$ cat src/rtl/audio_pkg.sv
// rtl/audio_pkg.sv - shared audio constants and feeder state type
package audio_pkg;
  localparam int DATA_WIDTH = 24;
  localparam int N          = 1024;
  localparam int FIFO_DEPTH = 16;
  localparam int TIMEOUT    = 64;

  typedef enum logic [1:0] {
    IDLE  = 2'd0,
    ISSUE = 2'd1,
    WAIT  = 2'd2
  } feeder_state_e;
endpackage

$ cat src/rtl/sample_feeder_if.sv
// rtl/sample_feeder_if.sv - sample input / issue output bundle of the feeder
interface sample_feeder_if #(
  parameter int data_width = audio_pkg::DATA_WIDTH,
  parameter int N          = audio_pkg::N,
  parameter int depth      = audio_pkg::FIFO_DEPTH
);
  logic                    sample_valid;
  logic [data_width-1:0]   sample_in;
  logic                    conv_done;
  logic                    read;
  logic [data_width-1:0]   data_out;
  logic [$clog2(N)-1:0]    frame_idx;
  logic                    frame_last;
  logic [$clog2(depth):0]  fifo_count;
  logic                    overflow;
  logic                    timeout_err;

  modport master (
    output sample_valid, sample_in, conv_done,
    input  read, data_out, frame_idx, frame_last, fifo_count, overflow, timeout_err
  );

  modport slave (
    input  sample_valid, sample_in, conv_done,
    output read, data_out, frame_idx, frame_last, fifo_count, overflow, timeout_err
  );
endinterface

$ cat src/rtl/sample_feeder_fifo.sv
// rtl/sample_feeder_fifo.sv - sample_fifo: power-of-two FIFO with show-ahead head
module sample_fifo #(
  parameter int data_width = 24,
  parameter int depth      = 16
) (
  input  logic                   clk,
  input  logic                   rst,
  input  logic                   push_i,
  input  logic                   pop_i,
  input  logic [data_width-1:0]  wr_data_i,
  output logic [data_width-1:0]  rd_data_o,
  output logic [$clog2(depth):0] count_o,
  output logic                   full_o,
  output logic                   empty_o
);
  localparam int AW = $clog2(depth);

  logic [data_width-1:0] mem_q [depth];
  logic [AW-1:0]         wr_ptr_q, wr_ptr_d, rd_ptr_q, rd_ptr_d;
  logic [AW:0]           count_q, count_d;
  logic                  do_push, do_pop;

  assign full_o  = (count_q == (AW+1)'(depth));
  assign empty_o = (count_q == '0);
  assign do_pop  = pop_i && !empty_o;
  // a full FIFO still accepts a write when the head leaves on the same edge
  assign do_push = push_i && (!full_o || do_pop);

  always_comb begin
    wr_ptr_d = wr_ptr_q;
    rd_ptr_d = rd_ptr_q;
    count_d  = count_q;
    if (do_push) wr_ptr_d = wr_ptr_q + AW'(1);
    if (do_pop)  rd_ptr_d = rd_ptr_q + AW'(1);
    if (do_push && !do_pop)      count_d = count_q + (AW+1)'(1);
    else if (!do_push && do_pop) count_d = count_q - (AW+1)'(1);
  end

  always_ff @(posedge clk or posedge rst) begin
    if (rst) begin
      wr_ptr_q <= '0;
      rd_ptr_q <= '0;
      count_q  <= '0;
    end else begin
      wr_ptr_q <= wr_ptr_d;
      rd_ptr_q <= rd_ptr_d;
      count_q  <= count_d;
    end
  end

  always_ff @(posedge clk) begin
    if (do_push) mem_q[wr_ptr_q] <= wr_data_i;
  end

  assign rd_data_o = mem_q[rd_ptr_q];
  assign count_o   = count_q;
endmodule

$ cat src/rtl/sample_feeder.sv
// rtl/sample_feeder.sv - buffers audio samples and issues them one at a time to a converter
module sample_feeder #(
  parameter int N          = audio_pkg::N,
  parameter int data_width = audio_pkg::DATA_WIDTH,
  parameter int depth      = audio_pkg::FIFO_DEPTH,
  parameter int timeout    = audio_pkg::TIMEOUT
) (
  input logic            clk,
  input logic            rst,
  sample_feeder_if.slave bus
);
  import audio_pkg::*;

  localparam int IW = $clog2(N);
  localparam int TW = (timeout > 1) ? $clog2(timeout) : 1;

  feeder_state_e          state_q, state_d;
  logic [TW-1:0]          wait_q, wait_d;
  logic [data_width-1:0]  data_q, data_d;
  logic [IW-1:0]          idx_q, idx_d;
  logic [IW-1:0]          pop_cnt_q, pop_cnt_d;
  logic                   overflow_q, overflow_d;
  logic                   tmo_q, tmo_d;
  logic                   pop;
  logic                   fifo_full, fifo_empty;
  logic [data_width-1:0]  fifo_head;
  logic [$clog2(depth):0] fifo_count;

  sample_fifo #(.data_width(data_width), .depth(depth)) u_fifo (
    .clk       (clk),
    .rst       (rst),
    .push_i    (bus.sample_valid),
    .pop_i     (pop),
    .wr_data_i (bus.sample_in),
    .rd_data_o (fifo_head),
    .count_o   (fifo_count),
    .full_o    (fifo_full),
    .empty_o   (fifo_empty)
  );

  always_comb begin
    state_d    = state_q;
    wait_d     = wait_q;
    data_d     = data_q;
    idx_d      = idx_q;
    pop_cnt_d  = pop_cnt_q;
    tmo_d      = tmo_q;
    pop        = 1'b0;
    overflow_d = overflow_q | (bus.sample_valid & fifo_full & ~pop);
    case (state_q)
      IDLE: begin
        if (!fifo_empty) begin
          pop       = 1'b1;
          data_d    = fifo_head;
          idx_d     = pop_cnt_q;
          pop_cnt_d = pop_cnt_q + IW'(1);
          state_d   = ISSUE;
        end
      end
      ISSUE: begin
        wait_d  = '0;
        state_d = WAIT;
      end
      WAIT: begin
        if (bus.conv_done) begin
          state_d = IDLE;
        end else if (wait_q == TW'(timeout - 1)) begin
          state_d = IDLE;
          tmo_d   = 1'b1;
        end else begin
          wait_d = wait_q + TW'(1);
        end
      end
      default: state_d = IDLE;
    endcase
    overflow_d = overflow_q | (bus.sample_valid & fifo_full & ~pop);
  end

  always_ff @(posedge clk or posedge rst) begin
    if (rst) begin
      state_q    <= IDLE;
      wait_q     <= '0;
      data_q     <= '0;
      idx_q      <= '0;
      pop_cnt_q  <= '0;
      overflow_q <= 1'b0;
      tmo_q      <= 1'b0;
    end else begin
      state_q    <= state_d;
      wait_q     <= wait_d;
      data_q     <= data_d;
      idx_q      <= idx_d;
      pop_cnt_q  <= pop_cnt_d;
      overflow_q <= overflow_d;
      tmo_q      <= tmo_d;
    end
  end

  assign bus.read        = (state_q == ISSUE);
  assign bus.data_out    = data_q;
  assign bus.frame_idx   = idx_q;
  assign bus.frame_last  = (state_q == ISSUE) && (idx_q == IW'(N - 1));
  assign bus.fifo_count  = fifo_count;
  assign bus.overflow    = overflow_q;
  assign bus.timeout_err = tmo_q;
endmodule

$ cat src/flat_wrapper.sv
// flat-port wrapper written by rule: the top's interface ports become plain ports
module sample_feeder_flat import audio_pkg::*;
#(
  parameter int N          = audio_pkg::N,
  parameter int data_width = audio_pkg::DATA_WIDTH,
  parameter int depth      = audio_pkg::FIFO_DEPTH,
  parameter int timeout    = audio_pkg::TIMEOUT
)
  (clk, rst, bus_sample_valid, bus_sample_in, bus_conv_done, bus_read, bus_data_out, bus_frame_idx, bus_frame_last, bus_fifo_count, bus_overflow, bus_timeout_err);
  sample_feeder_if #(.data_width(data_width), .N(N), .depth(depth)) bus_i ();
  input logic clk;
  input logic rst;
  input wire logic [$bits(bus_i.sample_valid)-1:0] bus_sample_valid;
  input wire logic [$bits(bus_i.sample_in)-1:0] bus_sample_in;
  input wire logic [$bits(bus_i.conv_done)-1:0] bus_conv_done;
  output wire logic [$bits(bus_i.read)-1:0] bus_read;
  output wire logic [$bits(bus_i.data_out)-1:0] bus_data_out;
  output wire logic [$bits(bus_i.frame_idx)-1:0] bus_frame_idx;
  output wire logic [$bits(bus_i.frame_last)-1:0] bus_frame_last;
  output wire logic [$bits(bus_i.fifo_count)-1:0] bus_fifo_count;
  output wire logic [$bits(bus_i.overflow)-1:0] bus_overflow;
  output wire logic [$bits(bus_i.timeout_err)-1:0] bus_timeout_err;
  assign bus_i.sample_valid = bus_sample_valid;
  assign bus_i.sample_in = bus_sample_in;
  assign bus_i.conv_done = bus_conv_done;
  assign bus_read = bus_i.read;
  assign bus_data_out = bus_i.data_out;
  assign bus_frame_idx = bus_i.frame_idx;
  assign bus_frame_last = bus_i.frame_last;
  assign bus_fifo_count = bus_i.fifo_count;
  assign bus_overflow = bus_i.overflow;
  assign bus_timeout_err = bus_i.timeout_err;
  sample_feeder #(.N(N), .data_width(data_width), .depth(depth), .timeout(timeout)) u_core (.clk(clk), .rst(rst), .bus(bus_i));
endmodule
$ cat config.mk
export PLATFORM = ihp-sg13g2
export DESIGN_NAME = sample_feeder_flat
export DESIGN_NICKNAME = d
export VERILOG_FILES = /design/src/rtl/audio_pkg.sv /design/src/rtl/sample_feeder_if.sv /design/src/rtl/sample_feeder_fifo.sv /design/src/rtl/sample_feeder.sv /design/src/flat_wrapper.sv
export SDC_FILE = /design/constraint.sdc
export NUM_CORES = 1
export LEC_CHECK = 0
export BUFFER_PORTS_ARGS = -buffer_cell sg13g2_buf_2
export CAP_MARGIN = 20
export CELL_PAD_IN_SITES_DETAIL_PLACEMENT = 0
export CELL_PAD_IN_SITES_GLOBAL_PLACEMENT = 2
export CORE_UTILIZATION = 42
export CTS_CLUSTER_SIZE = 4
export DETAILED_ROUTE_END_ITERATION = 10
export GPL_ROUTABILITY_DRIVEN = 0
export GPL_TIMING_DRIVEN = 0
export PLACE_DENSITY = 0.78
export REMOVE_ABC_BUFFERS = 1
export SYNTH_ARGS = -nofsm -noshare
export SYNTH_HDL_FRONTEND = slang
export SYNTH_SLANG_ARGS = --single-unit
$ cat constraint.sdc
create_clock -name clk -period 2.06 [get_ports clk]
set_input_delay 0.206 -clock clk [delete_from_list [all_inputs] [get_ports clk]]
set_output_delay 0.206 -clock clk [all_outputs]
set_load 0.005 [all_outputs]
==> impl_metrics.py <==
metrics = {
    "outcome": {
        "status": "finished, violations left",
        "violations": "fanout limit",
    },
    "worst_setup_path": {
        "crit_arrival_ns": 2.21,
        "end_kind": "flip-flop",
        "reg2regPathDepth": 8,
        "r2r-start": "u_core.u_fifo.count_o[0]",
        "r2r_slack_ns": 0.1,
        "start_kind": "flip-flop",
        "rr_endpoint": "u_core.u_fifo.mem_q[5][8]",
        "critical_path_class": "reg2reg",
        "crit_end": "u_core.u_fifo.mem_q[5][8]",
        "worstPathMaxFanout": 8,
        "crit_start": "u_core.u_fifo.count_o[0]",
        "cp.required_ns": 2.31,
    },
    "grt": {
        "grt_util_all_layers": 0.08605,
        "grt_overflow_total": 0,
        "grt_start_max_net_pins": 17,
        "grt_pass1_vias": 12920,
        "grt_antenna_before_repair": 0,
        "grt_pass1_wl_um": 107700,
    },
    "placed_design": {
        "dp_slack_ns": -0.3280,
        "hpwl_um": 51110,
        "place_area_sq_um": 40500,
        "portBuffers": 70,
    },
    "sta": {
        "fin_ws_ns": 0.09992,
        "hold_viol": 0,
        "drv_fanout": 1,
        "tns_ns": 0,
        "finClkSkew_ns": 0.007371,
        "period_needed_ns": 1.960,
        "worstMarginPinSlew_ns": 0.6539,
        "slew_headroom": 0.7392,
        "max_clock_freq_mhz": 510.2,
        "post-route-period-util": 0.9515,
        "setup_viol": 0,
        "slew_viol_final": 0,
    },
    "worst_hold_path": {
        "whs_path_depth": 2,
        "worstHoldPathType": "in2reg",
    },
    "clock_network": {
        "clkSinkCount": 451,
        "clkTransAtPathRegs_ns": 0.02,
        "cts_buffer_depth": 4,
        "cts_made_buffers": 162,
        "ctsRootBufferMaster": "buf_16",
        "insertion_delay_ns": 0.38,
        "htreeDepth": 5,
        "cts_tree": "done",
    },
    "power_and_ir_drop": {
        "sw_frac_of_total": 0.2001,
        "internal_power_uw": 35630,
        "p_clk_frac": 0.371,
        "fin_total_pwr_uw": 44550,
        "ir_worst_vdd_mv": 29.18,
        "power_leakage_uw": 3.022,
        "switchingPower_uw": 8912,
        "p_per_area_nw_per_um2": 913.1,
        "seqPwrFrac": 0.422,
        "p_comb_frac": 0.207,
    },
    "synth": {
        "synth_comb_area_leader": "multiplexers",
        "ys_types": 36,
        "yosys.area_share.simple": 0.02133,
        "synth_area_sq_um": 38030,
        "yosysMostFrequentCell": "dfrbpq_1",
        "synth_mux_area_frac": 0.3202,
        "synth_common_cells": "dfrbpq_1, mux2_1, mux4_1, buf_1, buf_8",
        "yosysSeqAreaShare": 0.5810,
        "synthFlopType": "dfrbpq_1",
        "synth_top_area_share": 0.5810,
        "ys_warn_count": 1,
        "synthXorXnorAreaFrac": 0.008016,
        "syn_avg_cell_area_sq_um": 29.48,
        "synth_top_area_cell": "dfrbpq_1",
        "synth_compound_area_frac": 0.005912,
        "synth-seq-cells": 451,
        "synth.area.top_cells": "dfrbpq_1, mux2_1, mux4_1",
        "synth_cells": 1290,
    },
    "routing": {
        "highest_layer": "Metal5",
        "routed_wl_um": 73630,
        "drtPass1Iterations": 4,
        "metal4_length_um": 1473,
        "via_per_inst": 5.934,
        "ant_nets": 0,
        "drc": 0,
        "drt_iter0_drc": 441,
        "num_vias": 11650,
        "wl_metal2_um": 37880,
        "wl_metal3_um": 34270,
        "routedWlPerCell_um": 37.49,
    },
    "run": {
        "maxCapViolations": 0,
    },
    "die": {
        "std_cell_rows": 79,
        "die_x_um": 335.9,
        "die_h_um": 335.9,
        "core-area_sq_um": 89730,
        "die_area_sq_um": 112800,
        "ios": 71,
        "nWellTaps": 0,
        "initial_core_util": 0.4238,
    },
    "layout": {
        "n_antenna_cell": 0,
        "fin_util": 0.5437,
        "final.fill_count": 4395,
        "final_net_count": 1978,
        "area_delta_synth_final_pct": 28.30,
        "final_layout_size_suffix_gt1_frac": 0.1517,
        "fin_area_sq_um": 48790,
    },
}
## kinds of logic (layout without fill, tap and decap cells)
group	after synthesis	in the layout
AND/OR/NAND/NOR	83	83
multiplexers	539	539
flip-flops	451	451
other	1	384
XOR/XNOR	21	21
AO/OA/AOI/OAI	22	22
buffers and inverters	173	464
## state kept, by name, summed over array words and instances, names as in the netlist
name,count
u_core.u_fifo.mem_q,384
u_core.bus.data_out,24
u_core.bus.frame_idx,10
u_core.pop_cnt_q,10
u_core.wait_q,6
u_core.u_fifo.count_o,5
u_core.u_fifo.rd_ptr_q,4
u_core.u_fifo.wr_ptr_q,4
u_core.state_q,2
u_core.bus.overflow,1
u_core.bus.timeout_err,1
## worst min-delay path by stage
stage / from / to / slack, ns
6_report: bus_sample_in[21] / u_core.u_fifo.mem_q[3][21] / 0.04
5_1_grt: bus_sample_in[9] / u_core.u_fifo.mem_q[5][9] / 0.002
3_3_place_gp: u_core.bus.timeout_err / u_core.bus.timeout_err / 0.27
3_5_place_dp: u_core.pop_cnt_q[9] / u_core.pop_cnt_q[9] / 0.27
2_1_floorplan: u_core.pop_cnt_q[9] / u_core.pop_cnt_q[9] / 0.26
4_1_cts: bus_sample_in[9] / u_core.u_fifo.mem_q[5][9] / 0.001
## final cells by class
| class | count | area, sq um | share of cell area |
|---|---|---|---|
| repair buffers | 271 | 2272 | 0.04656 |
| clock buffers | 177 | 8029 | 0.1646 |
| clock inverters | 1 | 5.443 | 0.0001116 |
| multi-input cells | 665 | 13520 | 0.2770 |
| tie cells | 384 | 2787 | 0.05712 |
| inverters | 15 | 85.28 | 0.001748 |
| flip-flops and latches | 451 | 22090 | 0.4529 |
## stage by stage
step	std cells	hold WS (ns)
2_1_floorplan	1515	0.2601
3_3_place_gp	1585	0.2734
3_5_place_dp	1776	0.2727
4_1_cts	1962	0.001398
5_1_grt	1964	0.002129
6_report	1964	0.04159
## power groups by stage
stage               Clock (uW)  Combinational [uW]  Sequential (uW)
finish                   16500                9240            18800
global route             17000                9950            19100
CTS                      16600                9320            18800
detailed placement           0                9210            18900
global placement             0                8490            19500
floorplan                    0                7440            18900
## cells in the final DEF (no fill, tap or decap), drive strengths merged
cell,n
a21o,3
a21oi,5
a221oi,1
a22oi,5
and2,5
and3,1
and4,4
buf,442
dfrbpq,451
dlygate4sd3,6
inv,16
mux2,419
mux4,120
nand2,12
nand2b,4
nand3,12
nand3b,1
nand4,9
nor2,19
nor2b,3
nor3,7
nor4,4
o21ai,8
or2,1
or4,1
tiehi,384
xnor2,16
xor2,5
## what timing repair did
action / 4_1_cts / 5_1_grt
endpoints found under the setup margin: 174 / 187
endpoints found under the hold margin: 6 / 0
hold buffers: 6 / 0
gates resized for setup: 21 / 24
pin swaps: 1 / 1
setup buffers: 2 / 2
## worst max-delay path, stage by stage, from the launching register on
cell      delay (ns)
dfrbpq_1        0.21
buf_1           0.18
nor4_2          0.09
nand3_1         0.14
nand4_1         0.29
nor2_1          0.10
buf_1           0.29
buf_1           0.31
mux2_1          0.23
## per-layer routing
| layer | up-vias | GRT usage |
|---|---|---|
| Metal1 | 6187 | - |
| Metal2 | 5378 | 0.2018 |
| Metal3 | 87 | 0.1457 |
| Metal4 | 2 | 0.001425 |
| Metal5 | - | 0 |
No activity file was read; power rests on OpenSTA's default activity.
